**src/rtl/voice_sched_pkg.sv**
```systemverilog
// Shared types and constants for the time-multiplexed voice scheduler.
// Latency: none (declarations only); backpressure: n/a.
package voice_sched_pkg;

  localparam int SAMPLE_W    = 8;
  localparam int DEF_PHASE_W = 24;

  localparam logic WAVE_SAW = 1'b0;
  localparam logic WAVE_TRI = 1'b1;

  typedef enum logic [1:0] {
    ST_IDLE = 2'd0,
    ST_RUN  = 2'd1,
    ST_OUT  = 2'd2
  } state_e;

  // Triangle folds the upper half of the ramp back down; the doubling drops the MSB.
  function automatic logic [SAMPLE_W-1:0] tri_wave(input logic [SAMPLE_W-1:0] t);
    logic [SAMPLE_W-1:0] r;
    r = t[SAMPLE_W-1] ? ~t : t;
    return {r[SAMPLE_W-2:0], 1'b0};
  endfunction

endpackage

```
**src/rtl/waveform_generators.sv**
```systemverilog
// Shared sawtooth/triangle generator driven by the top byte of a phase word.
// Latency: combinational; backpressure: none.
module waveform_generators
  import voice_sched_pkg::*;
#(
  parameter int PHASE_W = DEF_PHASE_W
) (
  input  logic                clk,
  input  logic                rst_n,
  input  logic                enable,
  input  logic [PHASE_W-1:0]  phase_i,
  output logic [SAMPLE_W-1:0] saw_o,
  output logic [SAMPLE_W-1:0] tri_o
);

  logic [SAMPLE_W-1:0] top_byte;
  logic                unused_bits;

  assign top_byte = phase_i[PHASE_W-1 -: SAMPLE_W];
  assign saw_o    = enable ? top_byte : '0;
  assign tri_o    = enable ? tri_wave(top_byte) : '0;

  // Clock and reset are carried for a future pipelined generator.
  assign unused_bits = ^{clk, rst_n, phase_i[PHASE_W-SAMPLE_W-1:0]};

endmodule

```
**src/rtl/voice_scheduler.sv**
```systemverilog
// Round-robin voice sweep per sample_tick; mix strobed NUM_VOICES+1 cycles after the tick.
// Ticks while busy are dropped with an overrun pulse. Hard sync built when VOICE_SCHED_HARD_SYNC_EN is defined.
module voice_scheduler
  import voice_sched_pkg::*;
#(
  parameter  int NUM_VOICES = 4,
  parameter  int PHASE_W    = DEF_PHASE_W,
  localparam int IDX_W      = $clog2(NUM_VOICES)
) (
  input  logic                      clk,
  input  logic                      rst,
  input  logic                      sample_tick,
  input  logic                      cfg_we,
  input  logic [IDX_W-1:0]          cfg_addr,
  input  logic [PHASE_W-1:0]        cfg_freq,
  input  logic                      cfg_wave,
  input  logic                      cfg_en,
  input  logic                      cfg_phase_clr,
  input  logic                      cfg_sync,
  output logic [SAMPLE_W+IDX_W-1:0] mix_out,
  output logic                      mix_valid,
  output logic                      busy,
  output logic                      overrun
);

  localparam int ACC_W = SAMPLE_W + IDX_W;

  state_e             state_q, state_d;
  logic [IDX_W-1:0]   idx_q, idx_d;
  logic [ACC_W-1:0]   acc_q, acc_d;
  logic [ACC_W-1:0]   mix_q, mix_d;
  logic               overrun_q, overrun_d;

  logic [PHASE_W-1:0]    phase_q [NUM_VOICES];
  logic [PHASE_W-1:0]    freq_q  [NUM_VOICES];
  logic [NUM_VOICES-1:0] wave_q, en_q, sync_q;

  logic [PHASE_W:0]    step_sum;
  logic [PHASE_W-1:0]  np, new_phase;
  logic                carry, sync_hit;
  logic [SAMPLE_W-1:0] saw_s, tri_s, sample;
  logic [ACC_W-1:0]    contrib;

  assign step_sum = {1'b0, phase_q[idx_q]} + {1'b0, freq_q[idx_q]};
  assign np       = step_sum[PHASE_W-1:0];
  assign carry    = step_sum[PHASE_W];

`ifdef VOICE_SCHED_HARD_SYNC_EN
  logic wrap_q;

  assign sync_hit = en_q[idx_q] && sync_q[idx_q] && wrap_q && (idx_q != '0);

  // Frame-local: set by voice 0 carrying out, cleared when the next frame starts.
  always_ff @(posedge clk or posedge rst) begin
    if (rst) begin
      wrap_q <= 1'b0;
    end else if (state_q == ST_IDLE && sample_tick) begin
      wrap_q <= 1'b0;
    end else if (state_q == ST_RUN && idx_q == '0 && en_q[0] && carry) begin
      wrap_q <= 1'b1;
    end
  end
`else
  logic unused_sync;

  assign sync_hit    = 1'b0;
  assign unused_sync = ^{sync_q, carry};
`endif

  assign new_phase = sync_hit ? '0 : np;

  waveform_generators #(.PHASE_W(PHASE_W)) u_gen (
    .clk     (clk),
    .rst_n   (~rst),
    .enable  (1'b1),
    .phase_i (new_phase),
    .saw_o   (saw_s),
    .tri_o   (tri_s)
  );

  assign sample  = (wave_q[idx_q] == WAVE_TRI) ? tri_s : saw_s;
  assign contrib = en_q[idx_q] ? {{IDX_W{1'b0}}, sample} : '0;

  always_comb begin
    state_d   = state_q;
    idx_d     = idx_q;
    acc_d     = acc_q;
    mix_d     = mix_q;
    overrun_d = sample_tick && (state_q != ST_IDLE);
    case (state_q)
      ST_IDLE: begin
        if (sample_tick) begin
          acc_d   = '0;
          idx_d   = '0;
          state_d = ST_RUN;
        end
      end
      ST_RUN: begin
        acc_d = acc_q + contrib;
        idx_d = idx_q + 1'b1;
        if (idx_q == IDX_W'(NUM_VOICES - 1)) begin
          mix_d   = acc_q + contrib;
          state_d = ST_OUT;
        end
      end
      ST_OUT:  state_d = ST_IDLE;
      default: state_d = ST_IDLE;
    endcase
  end

  always_ff @(posedge clk or posedge rst) begin
    if (rst) begin
      state_q   <= ST_IDLE;
      idx_q     <= '0;
      acc_q     <= '0;
      mix_q     <= '0;
      overrun_q <= 1'b0;
    end else begin
      state_q   <= state_d;
      idx_q     <= idx_d;
      acc_q     <= acc_d;
      mix_q     <= mix_d;
      overrun_q <= overrun_d;
    end
  end

  // A phase clear beats the same-cycle RUN advance; the sample already used the old phase.
  always_ff @(posedge clk or posedge rst) begin
    if (rst) begin
      wave_q <= '0;
      en_q   <= '0;
      sync_q <= '0;
      for (int v = 0; v < NUM_VOICES; v++) begin
        phase_q[v] <= '0;
        freq_q[v]  <= '0;
      end
    end else begin
      for (int v = 0; v < NUM_VOICES; v++) begin
        if (cfg_we && cfg_addr == IDX_W'(v)) begin
          freq_q[v] <= cfg_freq;
          wave_q[v] <= cfg_wave;
          en_q[v]   <= cfg_en;
          sync_q[v] <= cfg_sync;
        end
        if (cfg_we && cfg_phase_clr && cfg_addr == IDX_W'(v)) begin
          phase_q[v] <= '0;
        end else if (state_q == ST_RUN && idx_q == IDX_W'(v) && en_q[v]) begin
          phase_q[v] <= new_phase;
        end
      end
    end
  end

  assign mix_out   = mix_q;
  assign mix_valid = (state_q == ST_OUT);
  assign busy      = (state_q != ST_IDLE);
  assign overrun   = overrun_q;

endmodule

```
**config.mk**
```make
export PLATFORM = ihp-sg13g2
export DESIGN_NAME = voice_scheduler
export DESIGN_NICKNAME = d
export VERILOG_FILES = /design/src/rtl/voice_sched_pkg.sv /design/src/rtl/waveform_generators.sv /design/src/rtl/voice_scheduler.sv
export SDC_FILE = /design/constraint.sdc
export NUM_CORES = 1
export LEC_CHECK = 0
export ABC_AREA = 1
export ABC_CLOCK_PERIOD_IN_PS = 7600
export BUFFER_PORTS_ARGS = -buffer_cell sg13g2_buf_2
export CORE_MARGIN = 22
export CORE_UTILIZATION = 35
export DETAILED_ROUTE_END_ITERATION = 6
export SLEW_MARGIN = 25
export SYNTH_ARGS = -nofsm -noshare
export SYNTH_HDL_FRONTEND = slang
export SYNTH_SLANG_ARGS = --single-unit
```
**constraint.sdc**
```tcl
create_clock -name clk -period 7.6 [get_ports clk]
set_input_delay 1.14 -clock clk [delete_from_list [all_inputs] [get_ports clk]]
set_output_delay 1.14 -clock clk [all_outputs]
set_load 0.02 [all_outputs]
```
**ihp-sg13g2_excerpts/config.mk**
```make
# Excerpt of ihp-sg13g2/config.mk
# A value set with ?= is a default, which the design's own settings replace.
export DONT_USE_CELLS += \
sg13g2_lgcp_1 \
sg13g2_sighold \
sg13g2_slgcp_1 \
sg13g2_dfrbp_2
export CORE_MARGIN ?= 17.5
export PLACE_DENSITY ?= 0.65
export MIN_ROUTING_LAYER    ?= Metal2
export MAX_ROUTING_LAYER    ?= Metal5
```
**ihp-sg13g2_excerpts/tech.lef**
```lef
# Excerpt of ihp-sg13g2/lef/sg13g2_tech.lef
LAYER Metal2
  TYPE ROUTING ;
  DIRECTION VERTICAL ;
  PITCH 0.48 ;
  WIDTH 0.20 ;
END Metal2
LAYER Metal3
  TYPE ROUTING ;
  DIRECTION HORIZONTAL ;
  PITCH 0.42 ;
  WIDTH 0.20 ;
END Metal3
LAYER Metal4
  TYPE ROUTING ;
  DIRECTION VERTICAL ;
  PITCH 0.48 ;
  WIDTH 0.20 ;
END Metal4
LAYER Metal5
  TYPE ROUTING ;
  DIRECTION HORIZONTAL ;
  PITCH 0.42 ;
  WIDTH 0.20 ;
END Metal5
# Excerpt of ihp-sg13g2/lef/sg13g2_stdcell.lef
SITE CoreSite
  CLASS CORE ;
  SIZE 0.48 BY 3.78 ;
END CoreSite
```
**ihp-sg13g2_excerpts/setRC.tcl**
```tcl
# Excerpt of ihp-sg13g2/setRC.tcl
# kohm/um and pF/um, for estimates until the routed wires are extracted.
set_layer_rc -layer Metal2 -resistance 2.53519E-03 -capacitance 1.69121E-04
set_layer_rc -layer Metal3 -resistance 1.54329E-03 -capacitance 1.82832E-04
set_layer_rc -layer Metal4 -resistance 6.31424E-04 -capacitance 1.66454E-04
set_layer_rc -layer Metal5 -resistance 6.84051E-04 -capacitance 8.57431E-05
set_wire_rc -signal -resistance 2.07259E-03 -capacitance 1.73072E-04
set_wire_rc -clock -resistance 2.48603E-03 -capacitance 1.44812E-04
```
**ihp-sg13g2_excerpts/cells.lib**
```liberty
/* Parts of the Liberty data used for synthesis and timing (excerpt, values as in the source). It
   holds, for a selection of cell families, the type with the most instances after synthesis of the
   first run. It also covers part of the worst setup path after layout of the first run. Some of
   that path's arcs have their delay table, with only the index points near the path's slews and
   loads. Where several tables fit an arc's edges, the slowest sets its delay; tables that set no
   delay on this path are left out. The other tables are samples, cut to their first index points.
   Other cells, attributes and tables are omitted. */
/* ihp-sg13g2/lib/sg13g2_stdcell_typ_1p20V_25C.lib */
library (sg13g2_stdcell_typ_1p20V_25C) {
  delay_model : table_lookup;
  capacitive_load_unit (1,pf);
  leakage_power_unit : "1pW";
  time_unit : "1ns";
  voltage_unit : "1V";
  nom_temperature : 25;
  nom_voltage : 1.2;
  operating_conditions (sg13g2_stdcell_typ_1p20V_25C) {
    process : 1;
    temperature : 25;
    voltage : 1.2;
  }
  power_lut_template (POWER_7x7ds1) {
    variable_1 : input_transition_time;
    variable_2 : total_output_net_capacitance;
  }
  lu_table_template (TIMING_DELAY_7x7ds1) {
    variable_1 : input_net_transition;
    variable_2 : total_output_net_capacitance;
  }
  power_lut_template (passive_POWER_7x1ds1) {
    variable_1 : input_transition_time;
  }
  cell (sg13g2_a22oi_1) {
    area : 10.8486;
    pin (Y) {
      direction : "output";
      function : "!((A1*A2)+(B1*B2))";
      timing () {
        related_pin : "A1";
        timing_sense : negative_unate;
        timing_type : combinational;
        when : "(A2 * B1)";
        cell_fall (TIMING_DELAY_7x7ds1) {
          index_1 ("0.174, 0.3294, 0.6408");
          index_2 ("0.001, 0.0234");
          values ( \
            "0.0964667, 0.219119", \
            "0.125164, 0.278817", \
            "0.165257, 0.368365" \
          );
        }
      }
    }
    pin (A1) {
      direction : "input";
      capacitance : 0.00310361;
    }
    pin (A2) {
      direction : "input";
      capacitance : 0.00309569;
    }
    pin (B1) {
      direction : "input";
      capacitance : 0.00303787;
    }
    pin (B2) {
      direction : "input";
      capacitance : 0.00301539;
    }
  }
  cell (sg13g2_buf_1) {
    area : 7.2576;
    pin (X) {
      direction : "output";
      function : "A";
      timing () {
        related_pin : "A";
        timing_sense : positive_unate;
        timing_type : combinational;
        cell_rise (TIMING_DELAY_7x7ds1) {
          index_1 ("0.174, 0.3294, 0.6408");
          index_2 ("0.039, 0.0648");
          values ( \
            "0.214343, 0.286279", \
            "0.246186, 0.317797", \
            "0.292117, 0.363637" \
          );
        }
      }
    }
    pin (A) {
      direction : "input";
      capacitance : 0.00226339;
    }
  }
  cell (sg13g2_dfrbpq_1) {
    area : 48.9888;
    cell_leakage_power : 510.516;
    pin (Q) {
      direction : "output";
      function : "IQ";
      timing () {
        related_pin : "CLK";
        timing_sense : non_unate;
        timing_type : rising_edge;
        cell_rise (TIMING_DELAY_7x7ds1) {
          index_1 ("0.0186, 0.0966");
          index_2 ("0.0234, 0.039, 0.0648");
          values ( \
            "0.221556, 0.264872, 0.336742", \
            "0.259702, 0.303134, 0.374646" \
          );
        }
      }
    }
    pin (CLK) {
      direction : "input";
      capacitance : 0.00276968;
      internal_power () {
        rise_power (passive_POWER_7x1ds1) {
          index_1 ("0.0186, 0.0966");
          values ( \
            "0.0110468, 0.0106605" \
          );
        }
      }
    }
    pin (D) {
      direction : "input";
      capacitance : 0.00141962;
    }
    pin (RESET_B) {
      direction : "input";
      capacitance : 0.00508666;
    }
    ff (IQ,IQN) {
      clear : "RESET_B'";
      clocked_on : "CLK";
      next_state : "D";
    }
  }
  cell (sg13g2_nand2_1) {
    area : 7.2576;
    cell_leakage_power : 81.2456;
    pin (Y) {
      direction : "output";
      function : "!(A*B)";
      internal_power () {
        related_pin : "B";
        rise_power (POWER_7x7ds1) {
          index_1 ("0.0186, 0.0966, 0.174");
          index_2 ("0.001, 0.0234");
          values ( \
            "0.00191815, 0.00206323", \
            "0.00176814, 0.00192937", \
            "0.00188254, 0.00186873" \
          );
        }
      }
    }
    pin (A) {
      direction : "input";
      capacitance : 0.00288593;
    }
    pin (B) {
      direction : "input";
      capacitance : 0.00297812;
    }
  }
  cell (sg13g2_nand3_1) {
    area : 9.072;
    pin (Y) {
      direction : "output";
      function : "!(A*B*C)";
      timing () {
        related_pin : "A";
        timing_sense : negative_unate;
        timing_type : combinational;
        cell_fall (TIMING_DELAY_7x7ds1) {
          index_1 ("0.0186, 0.0966");
          index_2 ("0.001, 0.0234, 0.039");
          values ( \
            "0.0439296, 0.180243, 0.273306", \
            "0.0694206, 0.217081, 0.310674" \
          );
        }
      }
    }
    pin (A) {
      direction : "input";
      capacitance : 0.00287977;
    }
    pin (B) {
      direction : "input";
      capacitance : 0.00300949;
    }
    pin (C) {
      direction : "input";
      capacitance : 0.00297917;
    }
  }
  cell (sg13g2_nor2_2) {
    area : 10.8864;
    pin (Y) {
      direction : "output";
      function : "!(A+B)";
      timing () {
        related_pin : "B";
        timing_sense : negative_unate;
        timing_type : combinational;
        cell_rise (TIMING_DELAY_7x7ds1) {
          index_1 ("0.0186, 0.0966");
          index_2 ("0.039, 0.0648");
          values ( \
            "0.144975, 0.219761", \
            "0.179925, 0.255235" \
          );
        }
      }
    }
    pin (A) {
      direction : "input";
      capacitance : 0.00580332;
    }
    pin (B) {
      direction : "input";
      capacitance : 0.00560432;
    }
  }
  cell (sg13g2_o21ai_1) {
    area : 9.072;
    cell_leakage_power : 126.64;
    pin (Y) {
      direction : "output";
      function : "!((A1+A2)*B1)";
    }
    pin (A1) {
      direction : "input";
      capacitance : 0.00337155;
    }
    pin (A2) {
      direction : "input";
      capacitance : 0.0033406;
    }
    pin (B1) {
      direction : "input";
      capacitance : 0.00320963;
    }
  }
}
```
; Word level (Yosys, flattened, before mapping)
; Index checks and enable logic that the tools add are counted.
[totals]
register_bits = 225
latch_bits = 0
ramBits = 0
mem_bits_ro = 0
inputBits = 34
out_inout_bits = 13
elab_cells = 96
mem_count = 0
[classes]
addsub = 3
mul = 0
div = 0
n_lt_le_gt_ge = 2
n_eq_ne = 10
shifts = 0
mux = 28
bitwise_logic = 2
n_reduce_logical = 30
[ops]
columns = op, count
row1 = 2-to-1 mux 24 bit, 12
row2 = binary-select mux 24 bit (select 2 bit), 2
row3 = adder 24 bit, 1
row4 = one-hot mux 10 bit (2 select lines), 1
row5 = logical AND 1 bit, 18
row6 = 2-to-1 mux 8 bit, 2
row7 = nonzero test 2 bit, 6
row8 = adder 10 x 8 -> 10 bit, 1
row9 = equality test 2 bit (second input constant), 5
row10 = 2-to-1 mux 10 bit, 1
row11 = one-hot mux 2 bit (2 select lines), 2
row12 = 2-to-1 mux 7 bit, 1
row13 = inverter 7 bit, 1
row14 = equality test 2 x 1 -> 1 bit (second input constant), 3
row15 = logical NOT 2 bit, 3
row16 = 2-to-1 mux 2 bit, 3
row17 = AND reduction 2 bit, 3
row18 = binary-select mux 1 bit (select 2 bit), 2
row19 = greater-or-equal comparator 3 bit (second input constant), 1
row20 = less-than comparator 2 x 3 -> 1 bit (second input constant), 1
row21 = inverter 2 -> 3 bit, 1
row22 = adder 2 x 1 -> 2 bit (second input constant), 1
row23 = 2-to-1 mux 1 bit, 2
row24 = != test 2 x 1 -> 1 bit (second input constant), 1
row25 = != test 2 bit (second input constant), 1

; Longest topological paths before layout
; Gate-level depths: netlist of the first run.
[depth]
ltp_word = 11
ltp_mapped = 53
ltp_nobuf = 52

; Cells and area by module
; A second synthesis of the first run with hierarchy kept.
[unflattened]
cells_unflattened = 1405
area_unflattened_um2 = 20691.0
[by_module_without_submodules]
columns = module, instances, cells_per_inst, area_each_um2, seq_area_each_um2
row1 = voice_scheduler, 1, 1366, 20418.8, 11022.5
row2 = waveform_generators, 1, 39, 272.2, 0.0

; Worst setup path after synthesis of the first run
; OpenSTA, ideal clock, no wires.
[synth_timing]
kind = flip-flop to flip-flop
start = register idx_q[1]
end = register mix_q[9], in the netlist mix_out[9]
setup_time_ns = 0.117
arrival_time_ns = 3.120
required_time_ns = 7.483
path_slack_ns = 4.362
stages_incl_launch_ff = 52
path_buffers = 2
period_less_slack_ns = 3.238
path_cell_list = dfrbpq_1 > buf_16 > inv_8 > nor2_2 > buf_8 > nand2_1 > nand2_1 > nor2_1 > xor2_1 > o21ai_1 > nand2_1 > nand2_2 > nand2_2 > nand2_2 > nand2_2 > nand2_2 > nand2_2 > nand2_2 > (+16 left out) > nand2_2 > nand2_2 > nand2_2 > o21ai_1 > nand2_1 > nand2_2 > nand2_2 > nand2_2 > nand2_2 > nand2_2 > nand2_2 > nand2_2 > nand2_2 > nand2_2 > nand2_2 > nand2_2 > nand3_1 > nand2_1
[synth_between]
elab_chain_len = 10
word_cells_on_any_way = 19
cone_classes = 2 x add/sub / 1 x eq/ne / 13 x mux / 2 x bitwise / 1 x reduce/logical
[synth_lines]
columns = element, line
row1 = "start, declared", voice_scheduler.sv:29  ; logic [IDX_W-1:0] idx_q, idx_d;
row2 = "start signal, assigned", voice_scheduler.sv:120  ; idx_q <= idx_d;
row3 = inverter 2 -> 3 bit (not written as such), voice_scheduler.sv:44  ; assign step_sum = {1'b0, phase_q[idx_q]} + {1'b0, freq_q[idx_q]};
row4 = binary-select mux 24 bit (select 2 bit), voice_scheduler.sv:44
row5 = 2-to-1 mux 24 bit (not written as such) (2 in a row), voice_scheduler.sv:44
row6 = adder 24 bit, voice_scheduler.sv:44
row7 = inverter 7 bit, voice_sched_pkg.sv:20  ; r = t[SAMPLE_W-1] ? ~t : t;
row8 = 2-to-1 mux 7 bit, voice_sched_pkg.sv:20
row9 = 2-to-1 mux 8 bit, voice_scheduler.sv:81  ; assign sample = (wave_q[idx_q] == WAVE_TRI) ? tri_s : saw_s;
row10 = 2-to-1 mux 8 bit, voice_scheduler.sv:82  ; assign contrib = en_q[idx_q] ? {{IDX_W{1'b0}}, sample} : '0;
row11 = adder 10 x 8 -> 10 bit, voice_scheduler.sv:102  ; mix_d = acc_q + contrib;
row12 = "end signal, assigned", voice_scheduler.sv:122  ; mix_q <= mix_d;
row13 = "end, declared", voice_scheduler.sv:31  ; logic [ACC_W-1:0] mix_q, mix_d;
; Parallel ways exist; a longest one is shown, timed or not. The select of a mux whose other input is x is not followed.
; A chain may end at the register's enable or synchronous reset.

; Worst setup path in the final report of the first run
[layout_timing]
start = register idx_q[0]
end = register acc_q[9]
[layout_between]
elab_chain_len = 11
word_cells_on_any_way = 18
cone_classes = 2 x add/sub / 14 x mux / 2 x bitwise
[layout_lines]
columns = element, line
row1 = inverter 2 -> 3 bit (not written as such), voice_scheduler.sv:44
row2 = binary-select mux 24 bit (select 2 bit), voice_scheduler.sv:44
row3 = 2-to-1 mux 24 bit (not written as such) (2 in a row), voice_scheduler.sv:44
row4 = adder 24 bit, voice_scheduler.sv:44
row5 = inverter 7 bit, voice_sched_pkg.sv:20
row6 = 2-to-1 mux 7 bit, voice_sched_pkg.sv:20
row7 = 2-to-1 mux 8 bit, voice_scheduler.sv:81
row8 = 2-to-1 mux 8 bit (*), voice_scheduler.sv:82
row9 = adder 10 x 8 -> 10 bit (*), voice_scheduler.sv:99  ; acc_d = acc_q + contrib;
row10 = one-hot mux 10 bit (2 select lines) (*), voice_scheduler.sv:90  ; case (state_q)
row11 = "end signal, assigned", voice_scheduler.sv:115  ; acc_q <= '0;
row12 = "end signal, assigned", voice_scheduler.sv:121  ; acc_q <= acc_d;
row13 = "end, declared", voice_scheduler.sv:30  ; logic [ACC_W-1:0] acc_q, acc_d;
; Mark *: on every way between the ends. The rest lies on a longest branch, timed or not. The select of a mux whose other input is x is not followed.

; The excerpt's cells in the synthesized netlist of the first run
[synth_cell_usage]
columns = cell, count, total_area_um2
row1 = nand2_1, 279, 2024.9
row2 = dfrbpq_1, 225, 11022.5
row3 = o21ai_1, 192, 1741.8
row4 = a22oi_1, 65, 705.2
row5 = buf_1, 46, 333.8
row6 = nand3_1, 37, 335.7
row7 = nor2_2, 4, 43.5
row8 = types not in the excerpt (24), 467, 3957.2
row9 = all cells, 1315, 20164.6

; Slew, load and delay along the final worst setup path of the first run
; Loads are pin plus wire capacitance. Wire resistance can move a delay away from a plain table lookup.
[layout_launch]
kind = flip-flop to flip-flop
launch_clk_at_ns = 0.2886
[layout_path_arcs]
columns = cell, pins, edge_in_out, wire_delay_in_ns, in_slew_ns, load_pF, cell_delay_ns
row1 = dfrbpq_1, CLK->Q, rise->rise, 0.0000, 0.0244, 0.0272, 0.2348
row2 = inv_1, A->Y, rise->fall, 0.0002, 0.1162, 0.0159, 0.0981
row3 = nor2_2, B->Y, fall->rise, 0.0001, 0.0752, 0.0512, 0.2047
row4 = buf_1, A->X, rise->rise, 0.0005, 0.2240, 0.0469, 0.2459
row5 = buf_1, A->X, rise->rise, 0.0002, 0.1964, 0.0507, 0.2510
row6 = buf_1, A->X, rise->rise, 0.0005, 0.2116, 0.0471, 0.2437
row7 = buf_1, A->X, rise->rise, 0.0014, 0.1972, 0.0481, 0.2438
row8 = a22oi_1, A1->Y, rise->fall, 0.0006, 0.2010, 0.0035, 0.1160
row9 = and2_1, A->X, fall->fall, 0.0000, 0.0777, 0.0135, 0.1135
row10 = nor2_1, A->Y, fall->rise, 0.0003, 0.0520, 0.0131, 0.1244
row11 = nand2b_1, A_N->Y, rise->rise, 0.0001, 0.1343, 0.0156, 0.1388
row12 = nor2_1, A->Y, rise->fall, 0.0001, 0.0849, 0.0066, 0.0648
row13 = (+24 left out), -, -, -, -, -, -
row14 = nand2_2, A->Y, fall->rise, 0.0001, 0.0767, 0.0150, 0.0599
row15 = nand2_2, A->Y, rise->fall, 0.0001, 0.0506, 0.0071, 0.0508
row16 = nand2_2, A->Y, fall->rise, 0.0001, 0.0489, 0.0154, 0.0514
row17 = nand2_2, A->Y, rise->fall, 0.0002, 0.0526, 0.0063, 0.0496
row18 = nand2_2, A->Y, fall->rise, 0.0001, 0.0473, 0.0142, 0.0489
row19 = nand2_2, A->Y, rise->fall, 0.0001, 0.0495, 0.0064, 0.0490
row20 = nand2_2, A->Y, fall->rise, 0.0000, 0.0462, 0.0148, 0.0495
row21 = nand2_2, A->Y, rise->fall, 0.0001, 0.0497, 0.0062, 0.0484
row22 = nand2_2, A->Y, fall->rise, 0.0001, 0.0480, 0.0142, 0.0491
row23 = nand3_1, A->Y, rise->fall, 0.0001, 0.0484, 0.0087, 0.1022
row24 = nand3_1, B->Y, fall->rise, 0.0001, 0.0970, 0.0041, 0.0682
row25 = nand2_1, A->Y, rise->fall, 0.0000, 0.0557, 0.0033, 0.0516
[layout_path_end]
arrival_time_ns = 4.7522
required_time_ns = 7.7723
path_slack_ns = 3.0201

==> report_table.html, run 1 <==
<table>
<tr><th>Metric</th><th>Value</th></tr>
<tr><th colspan="2">Worst setup path</th></tr>
<tr><td>Arrival time of data at the critical path endpoint</td><td>4750 ps</td></tr>
<tr><td>Crit path max-delay cell type</td><td>sg13g2_buf_1</td></tr>
<tr><td>Sort of element at the end of the critical path</td><td>register</td></tr>
<tr><td>Setup slack on the worst flop-to-flop path</td><td>3020 ps</td></tr>
<tr><td>Highest fanout seen on the critical path</td><td>8</td></tr>
<tr><td>Startpoint Class</td><td>register</td></tr>
<tr><td>Cell with the most instances on the worst path</td><td>sg13g2_nand2_2</td></tr>
<tr><td>Kind of critical path</td><td>reg2reg</td></tr>
<tr><td>Required time at the worst-slack endpoint</td><td>7770 ps</td></tr>
<tr><td>Critical Path Max Stage Delay</td><td>250 ps</td></tr>
<tr><th colspan="2">Place</th></tr>
<tr><td>Detailed placement HPWL</td><td>29,300 um</td></tr>
<tr><td>Dpl cell area</td><td>20,900 um2</td></tr>
<tr><td>Cells after DPL</td><td>1,417</td></tr>
<tr><td>IO buf count</td><td>45</td></tr>
<tr><td>Routability-driven placement congestion ratio</td><td>0.489</td></tr>
<tr><th colspan="2">Power and ir drop</th></tr>
<tr><td>Worst ir drop on vdd</td><td>0.00897 V</td></tr>
<tr><td>Leakage power total</td><td>2270 nW</td></tr>
<tr><td>Power density cells</td><td>213 nW/um2</td></tr>
<tr><th colspan="2">Floorplanning</th></tr>
<tr><td>Horizontal die dimension</td><td>284 um</td></tr>
<tr><td>Top-Level Pins</td><td>47</td></tr>
<tr><td>Standard cell core area</td><td>57,000 um2</td></tr>
<tr><td>Area of the die</td><td>80,700 um2</td></tr>
<tr><td>Floorplan row count</td><td>63</td></tr>
<tr><td>Initial standard-cell utilization of the core</td><td>0.354</td></tr>
<tr><td>Taps Inserted</td><td>0</td></tr>
<tr><td>Die height</td><td>284 um</td></tr>
<tr><th colspan="2">Flow run</th></tr>
<tr><td># Max-Cap Violations</td><td>0</td></tr>
<tr><th colspan="2">STA</th></tr>
<tr><td>RSZ-0062 raised after global routing</td><td>no</td></tr>
<tr><td>Slew headroom</td><td>0.744</td></tr>
<tr><td>Total setup violations reported at the end of the flow</td><td>0</td></tr>
<tr><td>Portion of the clock cycle consumed by the worst path in the final layout</td><td>0.603</td></tr>
<tr><td>Sum of negative setup slack</td><td>0 ps</td></tr>
<tr><td>Final Hold Fails</td><td>0</td></tr>
<tr><td>Smallest hold slack</td><td>285 ps</td></tr>
<tr><td>Number of pins with negative max-slew slack in the final report</td><td>0</td></tr>
<tr><td>Worst-Margin Slew</td><td>641 ps</td></tr>
<tr><td>Worst setup skew after layout</td><td>7.17 ps</td></tr>
<tr><td>Time the worst path needs with I/O delays and setup</td><td>4580 ps</td></tr>
<tr><td>Maximum clock frequency</td><td>218 MHz</td></tr>
<tr><td>Number of max-fanout violations in the final report</td><td>0</td></tr>
<tr><th colspan="2">Clock network</th></tr>
<tr><td>Number of buffers on the longest clock path</td><td>3</td></tr>
<tr><td>CTS tree</td><td>done</td></tr>
<tr><td>Inserted Clock Buffers</td><td>38</td></tr>
<tr><td>Clock network latency to the later pin of the worst-skew pair</td><td>290 ps</td></tr>
<tr><td>Sinks on Clock Net</td><td>225</td></tr>
<tr><td>Resized Gates After CTS</td><td>0</td></tr>
<tr><td>Hold Buf Count CTS</td><td>0</td></tr>
<tr><td>Clock slew at the register clock pins of the worst setup and hold paths</td><td>30 ps</td></tr>
<tr><td>Buffer cell driving the clock tree root</td><td>sg13g2_buf_8</td></tr>
<tr><td>Post-CTS Setup Inserts</td><td>0</td></tr>
<tr><td>Number of H-tree levels</td><td>3</td></tr>
<tr><th colspan="2">Synthesis</th></tr>
<tr><td>Top post-synthesis cells by count</td><td>sg13g2_nand2_1, sg13g2_dfrbpq_1, sg13g2_o21ai_1</td></tr>
<tr><td>Avg Inst Size Synth</td><td>15.3 um2</td></tr>
<tr><td>Warning count from the yosys run</td><td>1</td></tr>
<tr><td>Most common cell in the netlist</td><td>sg13g2_nand2_1</td></tr>
<tr><td>Post-synthesis net count</td><td>1,349</td></tr>
<tr><td>Largest cells by area after synthesis</td><td>sg13g2_dfrbpq_1, sg13g2_nand2_1, sg13g2_o21ai_1</td></tr>
<tr><td>Sequential cell area fraction in the yosys report</td><td>0.547</td></tr>
<tr><td>Top FF cell, synth</td><td>sg13g2_dfrbpq_1</td></tr>
<tr><td>Gate count of the mapped netlist</td><td>1,315</td></tr>
<tr><td>Flops &amp; latches, synth</td><td>225</td></tr>
<tr><td>Yosys cell types</td><td>31</td></tr>
<tr><td>Area share of the leading cell type in the synthesized netlist</td><td>0.547</td></tr>
<tr><td>Cell type with the highest aggregate area in the netlist</td><td>sg13g2_dfrbpq_1</td></tr>
<tr><td>Netlist Area Pre-Place</td><td>20,200 um2</td></tr>
<tr><th colspan="2">Min path</th></tr>
<tr><td>Min-Delay Path Class</td><td>reg2reg</td></tr>
<tr><th colspan="2">Layout</th></tr>
<tr><td>Final Core Density</td><td>0.396</td></tr>
<tr><td>Antenna cell count</td><td>0</td></tr>
<tr><td>Ratio of cells with drive above 1 in the final layout</td><td>0.0918</td></tr>
<tr><td>Non-filler instance count after layout</td><td>1,460</td></tr>
<tr><td>Synthesis-to-finish area growth</td><td>12.1%</td></tr>
<tr><td>Final-stage net count</td><td>1,491</td></tr>
<tr><td>Post-route standard cell area excluding fillers</td><td>22,600 um2</td></tr>
<tr><th colspan="2">Global routing</th></tr>
<tr><td>Initial antenna violation count</td><td>0</td></tr>
<tr><td>Number of global-route vias before repair</td><td>9,436</td></tr>
<tr><td>Sum of overflow across all layers after global routing</td><td>0</td></tr>
<tr><td>Largest net degree at the start of global routing</td><td>9</td></tr>
<tr><td>Global-route total usage across every layer</td><td>0.0642</td></tr>
<tr><td>Global-route wire length before repair</td><td>62,500 um</td></tr>
<tr><th colspan="2">Routing</th></tr>
<tr><td>Antenna viol nets, final</td><td>0</td></tr>
<tr><td>Length of the first detailed-routing pass in iterations</td><td>4</td></tr>
<tr><td>Total Metal4 wirelength after detailed routing</td><td>823 um</td></tr>
<tr><td>Via density</td><td>6.32</td></tr>
<tr><td>Via count of the routed design</td><td>9,222</td></tr>
<tr><td>Total routed wirelength</td><td>39,200 um</td></tr>
<tr><td>Wire length the detailed router placed on Metal2</td><td>21,300 um</td></tr>
<tr><td>Metal3 layer wire length in the routed design</td><td>17,000 um</td></tr>
<tr><td>Drt wl/cell</td><td>26.8 um</td></tr>
<tr><td>Number of DRC markers in iteration 0</td><td>360</td></tr>
<tr><td>Remaining DRCs</td><td>0</td></tr>
<tr><th colspan="2">Run status</th></tr>
<tr><td>Run status</td><td>finished, final reports clean</td></tr>
</table>
==> critical path, delay by kind of cell, from the launching register on <==
family | cells | cell delay [ps]
flip-flops | 1 | 230
AND/OR/NAND/NOR | 38 | 2690
AO/OA/AOI/OAI | 4 | 430
buffers and inverters | 5 | 1080
==> cell usage in the layout, fill, tap and decap left out, types with 3 or more instances in the layout <==
master,instances
sg13g2_buf_2,45
sg13g2_nor2_1,96
sg13g2_nand2b_1,20
sg13g2_xnor2_1,21
sg13g2_nand2_2,39
sg13g2_inv_1,152
sg13g2_o21ai_1,192
sg13g2_buf_8,9
sg13g2_nor2_2,4
sg13g2_and2_1,16
sg13g2_buf_1,114
sg13g2_nor2b_1,5
sg13g2_nand3_1,37
sg13g2_nand2_1,279
sg13g2_or2_1,4
sg13g2_a21o_1,3
sg13g2_a21oi_1,66
sg13g2_xor2_1,10
sg13g2_buf_16,33
sg13g2_a22oi_1,65
sg13g2_dfrbpq_1,225
sg13g2_a221oi_1,13
==> area by class of cell <==
class,instances,area (um2)
timing repair buffer,159,1240
clock buffer,42,1710
inverter,153,847
clock inverter,1,5.44
fill,3556,34400
multi-input combinational,880,7780
sequential,225,11000
==> sequential cells by signal, indices dropped and copies added (netlist names) <==
signal,cells
freq_q,96
wave_q,4
phase_q,96
state_q,2
en_q,4
acc_q,10
idx_q,2
overrun,1
mix_out,10
==> cells by family (layout without fill, tap and decap cells) <==
logic type,count (synthesis),count (layout),synth area share
buf+inv,210,355,0.0678
flops,225,225,0.547
xor+xnor,31,31,0.0223
compound gates,341,341,0.164
simple gates,508,508,0.200
==> final timing paths <==
path / start / to / cells after the start
max in group asynchronous: rst / freq_q[57] / 7
worst max-delay path: idx_q[0] / acc_q[9] / 47
worst min-delay path: mix_out[0] / mix_out[0] / 2
worst min register to register: mix_out[0] / mix_out[0] / 2
min in group asynchronous: rst / freq_q[94] / 2
worst max register to register: idx_q[0] / acc_q[9] / 47
==> per-stage QoR <==
stage                     worst slack, ps  power (mW)
after floorplan                      2440        3.35
after global placement               3090        3.70
after detailed placement             3000        3.74
after CTS                            2980        4.82
after global routing                 2480        5.07
final                                3020        4.81
==> layer usage <==
| layer | vias to the layer above | GRT usage | share of wire |
|---|---|---|---|
| Metal1 | 4772 | - | - |
| Metal2 | 4313 | 0.162 | 0.54 |
| Metal3 | 137 | 0.101 | 0.43 |
| Metal4 | 0 | 0 | 0.021 |
| Metal5 | - | 0 | 0 |
==> power by group <==
group / internal (mW) / switching [mW] / total, mW
Sequential: 2.07 / 0.110 / 2.18
Clock: 0.717 / 0.357 / 1.08
Combinational: 0.512 / 1.04 / 1.56
Power figures use the tool's default switching activity.
==> inputs of run 2 (changes only) <==
--- a/config.mk
+++ b/config.mk
@@ -6,7 +6,7 @@
 export NUM_CORES = 1
 export LEC_CHECK = 0
 export ABC_AREA = 1
-export ABC_CLOCK_PERIOD_IN_PS = 7600
+export ABC_CLOCK_PERIOD_IN_PS = 3990
 export BUFFER_PORTS_ARGS = -buffer_cell sg13g2_buf_2
 export CORE_MARGIN = 22
 export CORE_UTILIZATION = 35
==> constraint.sdc (replaced) <==
create_clock -name clk -period 3.99 [get_ports clk]
set_input_delay 0.5985 -clock clk [delete_from_list [all_inputs] [get_ports clk]]
set_output_delay 0.5985 -clock clk [all_outputs]
set_load 0.02 [all_outputs]
==> run 2 against run 1 <==
Net effect:
- via count grew 0.73%
- power up 95%
- final area increased by 2.1%
- sequential share of layout area down 0.97 points
- clock skew rose by 1.9 ps
- sequential power increased by 90%
- wire length increased by 1.8%
- largest cell class unchanged
- largest power group unchanged
==> report_table.html, run 2 (same netlist as run 1, synthesis figures left out) <==
<table>
<tr><th>Metric</th><th>Value</th></tr>
<tr><th colspan="2">Routing</th></tr>
<tr><td>Remaining DRCs</td><td>0 (unchanged)</td></tr>
<tr><td>Number of DRC markers in iteration 0</td><td>413 (+15%)</td></tr>
<tr><td>Metal3 layer wire length in the routed design</td><td>17,600 um (+3.1%)</td></tr>
<tr><td>Drt wl/cell</td><td>26.3 um (-1.9%)</td></tr>
<tr><td>Via density</td><td>6.13 (-2.9%)</td></tr>
<tr><td>Via count of the routed design</td><td>9,289 (+0.73%)</td></tr>
<tr><td>Total routed wirelength</td><td>39,800 um (+1.8%)</td></tr>
<tr><td>Wire length the detailed router placed on Metal2</td><td>21,400 um (+0.62%)</td></tr>
<tr><td>Total Metal4 wirelength after detailed routing</td><td>845 um (+2.7%)</td></tr>
<tr><td>Antenna viol nets, final</td><td>0 (unchanged)</td></tr>
<tr><td>Length of the first detailed-routing pass in iterations</td><td>5 (+1)</td></tr>
<tr><th colspan="2">Floorplanning</th></tr>
<tr><td>Floorplan row count</td><td>63 (unchanged)</td></tr>
<tr><td>Die height</td><td>284 um (unchanged)</td></tr>
<tr><td>Top-Level Pins</td><td>47 (unchanged)</td></tr>
<tr><td>Standard cell core area</td><td>57,000 um2 (unchanged)</td></tr>
<tr><td>Taps Inserted</td><td>0 (unchanged)</td></tr>
<tr><td>Initial standard-cell utilization of the core</td><td>0.354 (unchanged)</td></tr>
<tr><td>Horizontal die dimension</td><td>284 um (unchanged)</td></tr>
<tr><td>Area of the die</td><td>80,700 um2 (unchanged)</td></tr>
<tr><th colspan="2">Worst setup path</th></tr>
<tr><td>Required time at the worst-slack endpoint</td><td>4170 ps (-3600 ps)</td></tr>
<tr><td>Sort of element at the end of the critical path</td><td>register</td></tr>
<tr><td>Arrival time of data at the critical path endpoint</td><td>3870 ps (-880 ps)</td></tr>
<tr><td>Kind of critical path</td><td>reg2reg</td></tr>
<tr><td>Worst R2R End</td><td>mix_out[9]</td></tr>
<tr><td>Startpoint of the lowest-slack register-to-register path</td><td>idx_q[1]</td></tr>
<tr><td>Setup slack on the worst flop-to-flop path</td><td>300 ps (-2720 ps)</td></tr>
<tr><td>Highest fanout seen on the critical path</td><td>6 (-2)</td></tr>
<tr><td>Startpoint Class</td><td>register</td></tr>
<tr><td>Reg2Reg Depth</td><td>51 (+8.5%)</td></tr>
<tr><td>Crit path max-delay cell type</td><td>sg13g2_dfrbpq_2</td></tr>
<tr><td>Critical Path Max Stage Delay</td><td>250 ps (about the same)</td></tr>
<tr><td>Cell with the most instances on the worst path</td><td>sg13g2_nand2_2</td></tr>
<tr><td>Cell family contributing the most delay on the critical path</td><td>simple AND/OR/NAND/NOR gates</td></tr>
<tr><td>Number of buffer and inverter instances along the worst setup path</td><td>2 (-3)</td></tr>
<tr><th colspan="2">Layout</th></tr>
<tr><td>Largest registers in the final layout</td><td>freq_q x96, phase_q x96</td></tr>
<tr><td>Antenna cell count</td><td>0 (unchanged)</td></tr>
<tr><td>Non-filler instance count after layout</td><td>1,515 (+3.8%)</td></tr>
<tr><td>Most frequent cells in the layout</td><td>sg13g2_nand2_1, sg13g2_dfrbpq_1, sg13g2_o21ai_1</td></tr>
<tr><td>Most common cell after layout, fill and taps aside</td><td>sg13g2_nand2_1</td></tr>
<tr><td>Final-stage net count</td><td>1,546 (+3.7%)</td></tr>
<tr><td>Ratio of cells with drive above 1 in the final layout</td><td>0.103 (+0.0112)</td></tr>
<tr><td>Post-route standard cell area excluding fillers</td><td>23,100 um2 (+2.1%)</td></tr>
<tr><td>Synthesis-to-finish area growth</td><td>14.4%</td></tr>
<tr><th colspan="2">STA</th></tr>
<tr><td>Portion of the clock cycle consumed by the worst path in the final layout</td><td>0.925 (+0.322)</td></tr>
<tr><td>Number of pins with negative max-slew slack in the final report</td><td>0 (unchanged)</td></tr>
<tr><td>Worst-Margin Slew</td><td>664 ps (+23.6 ps)</td></tr>
<tr><td>Final Hold Fails</td><td>0 (unchanged)</td></tr>
<tr><td>Slew headroom</td><td>0.735 (-0.00940)</td></tr>
<tr><td>Maximum clock frequency</td><td>271 MHz (+24%)</td></tr>
<tr><td>Final critical-path setup slack</td><td>300 ps (-2720 ps)</td></tr>
<tr><td>Worst setup skew after layout</td><td>9.10 ps (+1.93 ps)</td></tr>
<tr><td>Total setup violations reported at the end of the flow</td><td>0 (unchanged)</td></tr>
<tr><td>Time the worst path needs with I/O delays and setup</td><td>3690 ps (-890 ps)</td></tr>
<tr><td>Number of max-fanout violations in the final report</td><td>0 (unchanged)</td></tr>
<tr><th colspan="2">Clock network</th></tr>
<tr><td>CTS tree</td><td>done</td></tr>
<tr><td>Sinks on Clock Net</td><td>225 (unchanged)</td></tr>
<tr><td>Number of H-tree levels</td><td>3 (unchanged)</td></tr>
<tr><td>Number of buffers on the longest clock path</td><td>3 (unchanged)</td></tr>
<tr><td>Buffer cell driving the clock tree root</td><td>sg13g2_buf_8</td></tr>
<tr><td>Inserted Clock Buffers</td><td>38 (unchanged)</td></tr>
<tr><td>Clock slew at the register clock pins of the worst setup and hold paths</td><td>30 ps (about the same)</td></tr>
<tr><td>Clock network latency to the later pin of the worst-skew pair</td><td>290 ps (about the same)</td></tr>
<tr><th colspan="2">Global routing</th></tr>
<tr><td>Initial antenna violation count</td><td>0 (unchanged)</td></tr>
<tr><td>Largest net degree at the start of global routing</td><td>9 (unchanged)</td></tr>
<tr><td>Global-route total usage across every layer</td><td>0.0640 (-0.000212)</td></tr>
<tr><td>Global-route wire length before repair</td><td>62,100 um (-0.73%)</td></tr>
<tr><td>Sum of overflow across all layers after global routing</td><td>0 (unchanged)</td></tr>
<tr><td>Number of global-route vias before repair</td><td>9,584 (+1.6%)</td></tr>
<tr><th colspan="2">Place</th></tr>
<tr><td>Routability-driven placement congestion ratio</td><td>0.491 (+0.29%)</td></tr>
<tr><td>Pre-CTS worst setup slack</td><td>41.1 ps (-2960 ps)</td></tr>
<tr><td>Dpl cell area</td><td>21,000 um2 (+0.77%)</td></tr>
<tr><td>Detailed placement HPWL</td><td>29,000 um (-0.80%)</td></tr>
<tr><td>IO buf count</td><td>45 (unchanged)</td></tr>
<tr><td>Cells after DPL</td><td>1,436 (+1.3%)</td></tr>
<tr><th colspan="2">Min path</th></tr>
<tr><td>Min-Delay Path Class</td><td>reg2reg</td></tr>
<tr><td>Number of cells traversed by the worst hold path</td><td>2 (unchanged)</td></tr>
<tr><td>Min-Delay Endpoint</td><td>mix_out[3]</td></tr>
<tr><td>Hold path startpoint</td><td>mix_out[3]</td></tr>
<tr><th colspan="2">Flow run</th></tr>
<tr><td># Max-Cap Violations</td><td>0 (unchanged)</td></tr>
<tr><th colspan="2">Run status</th></tr>
<tr><td>Run status</td><td>finished, final reports clean</td></tr>
<tr><th colspan="2">Power and ir drop</th></tr>
<tr><td>Total chip power</td><td>9.37 mW (+95%)</td></tr>
<tr><td>Worst ir drop on vdd</td><td>0.00732 V (-18%)</td></tr>
<tr><td>Power density cells</td><td>406 nW/um2 (+91%)</td></tr>
<tr><td>Leakage power total</td><td>2240 nW (-1.4%)</td></tr>
</table>
-- run 2: cell count changes in the layout (fill, tap and decap cells not counted), sizes merged --
cell,previous run,this run
buf,201,256
-- run 2: what timing repair did --
| action | 4_1_cts | 5_1_grt |
|---|---|---|
| hold buffers | 0 | 0 |
| gates resized for setup | 0 | 14 |
| setup buffers | 0 | 37 |
| setup endpoints to repair | 0 | 10 |
-- run 2: cell type report --
class                      instances  area [um2]
multi-input combinational        880        7800
clock buffer                      42        1710
sequential                       225       11000
fill                            3572       34000
timing repair buffer             214        1670
inverter                         153         855
clock inverter                     1        5.44
-- run 2: per-layer routing --
| layer | part of all wire | vias up | track usage |
|---|---|---|---|
| Metal1 | - | 4888 | - |
| Metal3 | 0.44 | 139 | 0.104 |
| Metal4 | 0.021 | 0 | 0 |
| Metal2 | 0.54 | 4262 | 0.157 |
| Metal5 | 0 | - | 0 |
-- run 2: power breakdown --
| group | internal, mW | switching [mW] |
|---|---|---|
| sequential | 3.94 | 0.217 |
| clock | 1.36 | 0.692 |
| combinational | 1.12 | 2.04 |
-- run 2: worst max-delay path by stage --
stage	start	to	slack, ps	cells past startpoint
5_1_grt	idx_q[1]	mix_out[9]	-80	51
3_3_place_gp	idx_q[1]	mix_out[9]	130	48
6_report	idx_q[1]	mix_out[9]	300	51
3_5_place_dp	idx_q[1]	acc_q[9]	40	48
4_1_cts	idx_q[1]	mix_out[9]	10	48
2_1_floorplan	idx_q[1]	mix_out[9]	750	51
-- run 2: worst min-delay path, stage by stage (launching register included) --
cell and delay [ps]:
sg13g2_dfrbpq_1 170, sg13g2_nand2_1 40, sg13g2_o21ai_1 40
-- run 2: through the flow --
step | setup TNS, ps | hold slack, ps | utilization
6_report | 0 | 285 | 0.404
5_1_grt | -239 | 300 | 0.404
4_1_cts | 0 | 290 | 0.399
3_5_place_dp | 0 | 282 | 0.369
3_3_place_gp | 0 | 278 | 0.369
2_1_floorplan | 0 | 260 | -
==> inputs of run 3 (changes only) <==
--- a/config.mk
+++ b/config.mk
@@ -8,7 +8,7 @@
 export ABC_AREA = 1
 export ABC_CLOCK_PERIOD_IN_PS = 3990
 export BUFFER_PORTS_ARGS = -buffer_cell sg13g2_buf_2
-export CORE_MARGIN = 22
+export CORE_MARGIN = 30
 export CORE_UTILIZATION = 35
 export DETAILED_ROUTE_END_ITERATION = 6
 export SLEW_MARGIN = 25
==> run 3 against run 2 <==
Net effect:
- register-to-register slack got worse by 20 ps
- clock-buffer cell count unchanged
- wire length increased by 2.2%
- clock skew about the same
- power increased by 0.22%
- flip-flop and latch count unchanged
- highest routed layer is now Metal5
- largest cell class unchanged
- final area increased by 0.39%
- global-route usage decreased by 0.52 points
==> report_table.html, run 3 (same netlist as run 1, synthesis figures left out) <==
<table>
<tr><th>Metric</th><th>Value</th></tr>
<tr><th colspan="2">STA</th></tr>
<tr><td>Total setup violations reported at the end of the flow</td><td>0 (unchanged)</td></tr>
<tr><td>Maximum clock frequency</td><td>269 MHz (-0.60%)</td></tr>
<tr><td>Smallest hold slack</td><td>285 ps (-0.727 ps)</td></tr>
<tr><td>Time the worst path needs with I/O delays and setup</td><td>3710 ps (+22.3 ps)</td></tr>
<tr><td>Number of pins with negative max-slew slack in the final report</td><td>0 (unchanged)</td></tr>
<tr><td>Worst-Margin Slew</td><td>795 ps (+131 ps)</td></tr>
<tr><td>Final Hold Fails</td><td>0 (unchanged)</td></tr>
<tr><td>Worst setup skew after layout</td><td>9.25 ps (+0.150 ps)</td></tr>
<tr><td>Final critical-path setup slack</td><td>278 ps (-22.3 ps)</td></tr>
<tr><td>Number of max-fanout violations in the final report</td><td>0 (unchanged)</td></tr>
<tr><td>Portion of the clock cycle consumed by the worst path in the final layout</td><td>0.930 (+0.00560)</td></tr>
<tr><td>Slew headroom</td><td>0.683 (-0.0523)</td></tr>
<tr><td>RSZ-0062 raised after global routing</td><td>yes</td></tr>
<tr><th colspan="2">Global routing</th></tr>
<tr><td>Number of global-route vias before repair</td><td>9,661 (+0.80%)</td></tr>
<tr><td>Initial antenna violation count</td><td>0 (unchanged)</td></tr>
<tr><td>Global-route wire length before repair</td><td>63,400 um (+2.1%)</td></tr>
<tr><td>Sum of overflow across all layers after global routing</td><td>0 (unchanged)</td></tr>
<tr><td>Largest net degree at the start of global routing</td><td>9 (unchanged)</td></tr>
<tr><td>Global-route total usage across every layer</td><td>0.0588 (-0.00517)</td></tr>
<tr><th colspan="2">Place</th></tr>
<tr><td>Pre-CTS worst setup slack</td><td>82.9 ps (+41.9 ps)</td></tr>
<tr><td>Routability-driven placement congestion ratio</td><td>0.467 (-4.9%)</td></tr>
<tr><td>Detailed placement HPWL</td><td>30,100 um (+3.7%)</td></tr>
<tr><td>IO buf count</td><td>45 (unchanged)</td></tr>
<tr><th colspan="2">Layout</th></tr>
<tr><td>Ratio of cells with drive above 1 in the final layout</td><td>0.103 (+0.000319)</td></tr>
<tr><td>Sequential cell area</td><td>11,000 um2 (unchanged)</td></tr>
<tr><td>Final-stage net count</td><td>1,551 (+0.32%)</td></tr>
<tr><td>Antenna cell count</td><td>0 (unchanged)</td></tr>
<tr><td>Most common cell after layout, fill and taps aside</td><td>sg13g2_nand2_1</td></tr>
<tr><td>Number of filler instances in the final layout</td><td>3,541 (-0.87%)</td></tr>
<tr><td>Synthesis-to-finish area growth</td><td>14.8%</td></tr>
<tr><td>Most frequent cells in the layout</td><td>sg13g2_nand2_1, sg13g2_dfrbpq_1, sg13g2_o21ai_1</td></tr>
<tr><td>Combined area of the multi-input logic cells</td><td>7790 um2 (about the same)</td></tr>
<tr><td>Largest registers in the final layout</td><td>freq_q x96, phase_q x96</td></tr>
<tr><th colspan="2">Routing</th></tr>
<tr><td>Antenna viol nets, final</td><td>0 (unchanged)</td></tr>
<tr><td>Number of DRC markers in iteration 0</td><td>454 (+9.9%)</td></tr>
<tr><td>Total routed wirelength</td><td>40,700 um (+2.2%)</td></tr>
<tr><td>Via density</td><td>6.22 (+1.5%)</td></tr>
<tr><td>Remaining DRCs</td><td>0 (unchanged)</td></tr>
<tr><td>Drt wl/cell</td><td>26.8 um (+1.8%)</td></tr>
<tr><td>Via count of the routed design</td><td>9,455 (+1.8%)</td></tr>
<tr><td>Length of the first detailed-routing pass in iterations</td><td>5 (unchanged)</td></tr>
<tr><th colspan="2">Worst setup path</th></tr>
<tr><td>Cell with the most instances on the worst path</td><td>sg13g2_nand2_2</td></tr>
<tr><td>Reg2Reg Depth</td><td>50 (-2.0%)</td></tr>
<tr><td>Crit path max-delay cell type</td><td>sg13g2_dfrbpq_2</td></tr>
<tr><td>Highest fanout seen on the critical path</td><td>6 (unchanged)</td></tr>
<tr><td>Kind of critical path</td><td>reg2reg</td></tr>
<tr><td>Arrival time of data at the critical path endpoint</td><td>3880 ps (about the same)</td></tr>
<tr><td>Required time at the worst-slack endpoint</td><td>4160 ps (about the same)</td></tr>
<tr><td>Startpoint of the lowest-slack register-to-register path</td><td>idx_q[1]</td></tr>
<tr><td>Setup slack on the worst flop-to-flop path</td><td>280 ps (-20 ps)</td></tr>
<tr><td>Critical Path Max Stage Delay</td><td>240 ps (about the same)</td></tr>
<tr><td>Sort of element at the end of the critical path</td><td>register</td></tr>
<tr><td>Worst R2R End</td><td>mix_out[9]</td></tr>
<tr><td>Startpoint Class</td><td>register</td></tr>
<tr><td>Crit path capture</td><td>mix_out[9]</td></tr>
<tr><td>Start point of the critical path</td><td>idx_q[1]</td></tr>
<tr><th colspan="2">Clock network</th></tr>
<tr><td>Number of H-tree levels</td><td>3 (unchanged)</td></tr>
<tr><td>Number of buffers on the longest clock path</td><td>3 (unchanged)</td></tr>
<tr><td>Clock network latency to the later pin of the worst-skew pair</td><td>290 ps (about the same)</td></tr>
<tr><td>Buffer cell driving the clock tree root</td><td>sg13g2_buf_8</td></tr>
<tr><td>Inserted Clock Buffers</td><td>38 (unchanged)</td></tr>
<tr><td>CTS tree</td><td>done</td></tr>
<tr><td>Hold Buf Count CTS</td><td>0 (unchanged)</td></tr>
<tr><td>Sinks on Clock Net</td><td>225 (unchanged)</td></tr>
<tr><td>Clock slew at the register clock pins of the worst setup and hold paths</td><td>20 ps (about the same)</td></tr>
<tr><th colspan="2">Floorplanning</th></tr>
<tr><td>Standard cell core area</td><td>57,000 um2 (unchanged)</td></tr>
<tr><td>Die height</td><td>300 um (+5.6%)</td></tr>
<tr><td>Area of the die</td><td>90,000 um2 (+12%)</td></tr>
<tr><td>Top-Level Pins</td><td>47 (unchanged)</td></tr>
<tr><td>Floorplan row count</td><td>63 (unchanged)</td></tr>
<tr><td>Horizontal die dimension</td><td>300 um (+5.6%)</td></tr>
<tr><td>Initial standard-cell utilization of the core</td><td>0.354 (unchanged)</td></tr>
<tr><td>Taps Inserted</td><td>0 (unchanged)</td></tr>
<tr><th colspan="2">Min path</th></tr>
<tr><td>Min-Delay Path Class</td><td>reg2reg</td></tr>
<tr><th colspan="2">Run status</th></tr>
<tr><td>Run status</td><td>finished, final reports clean</td></tr>
<tr><th colspan="2">Power and ir drop</th></tr>
<tr><td>Leakage power total</td><td>2240 nW (+0.15%)</td></tr>
<tr><td>Worst ir drop on vdd</td><td>0.00968 V (+32%)</td></tr>
<tr><td>Power density cells</td><td>406 nW/um2 (-0.16%)</td></tr>
<tr><td>Total chip power</td><td>9.39 mW (+0.22%)</td></tr>
<tr><th colspan="2">Flow run</th></tr>
<tr><td># Max-Cap Violations</td><td>0 (unchanged)</td></tr>
</table>
-- run 3: what timing repair did --
item / in CTS / in global routing
setup endpoints to repair: 0 / 10
setup buffers: 0 / 34
gates resized for setup: 0 / 17
-- run 3: power breakdown --
part	internal (mW)	switching, mW	total, mW
Clock	1.36	0.686	2.05
Sequential	3.94	0.220	4.16
Combinational	1.14	2.04	3.18
-- run 3: metal layers --
| layer | up-vias | share of wire | wire length (um) | track usage |
|---|---|---|---|---|
| Metal1 | 4902 | - | - | - |
| Metal3 | 151 | 0.45 | 18200 | 0.0966 |
| Metal5 | - | 0.00052 | 21 | 0 |
| Metal4 | 2 | 0.026 | 1040 | 0.00185 |
| Metal2 | 4400 | 0.53 | 21500 | 0.141 |
-- run 3: how the worst min path moves through the flow --
stage | start | endpoint | slack (ps) | cells after the start
final | mix_out[0] | mix_out[0] | 280 | 2
after global routing | freq_q[48] | freq_q[48] | 300 | 2
after CTS | phase_q[17] | phase_q[17] | 290 | 2
after detailed placement | wave_q[0] | wave_q[0] | 280 | 2
after global placement | freq_q[51] | freq_q[51] | 280 | 2
after floorplan | state_q[0] | state_q[0] | 260 | 1
-- run 3: critical path, delay by kind of cell (launching register included) --
family / cells / cell delay [ps]
AO/OA/AOI/OAI: 4 / 500
AND/OR/NAND/NOR: 43 / 2510
XOR/XNOR: 1 / 120
buffers and inverters: 2 / 210
flip-flops: 1 / 240
-- run 3: layout make-up --
type,instances,share of cell area
Sequential cell,225,0.476
Inverter,153,0.0369
Timing Repair Buffer,219,0.0764
Clock inverter,1,0.000235
Multi-Input combinational cell,880,0.336
Clock buffer,42,0.0738
-- run 3: per-stage QoR --
step | setup TNS, ps | std cells | instance area (um2) | utilization
after floorplan | 0 | 1315 | 20200 | -
after global placement | 0 | 1444 | 21100 | 0.370
after detailed placement | 0 | 1444 | 21100 | 0.370
after CTS | 0 | 1487 | 22800 | 0.400
after global routing | -175 | 1520 | 23200 | 0.406
final | 0 | 1520 | 23200 | 0.406
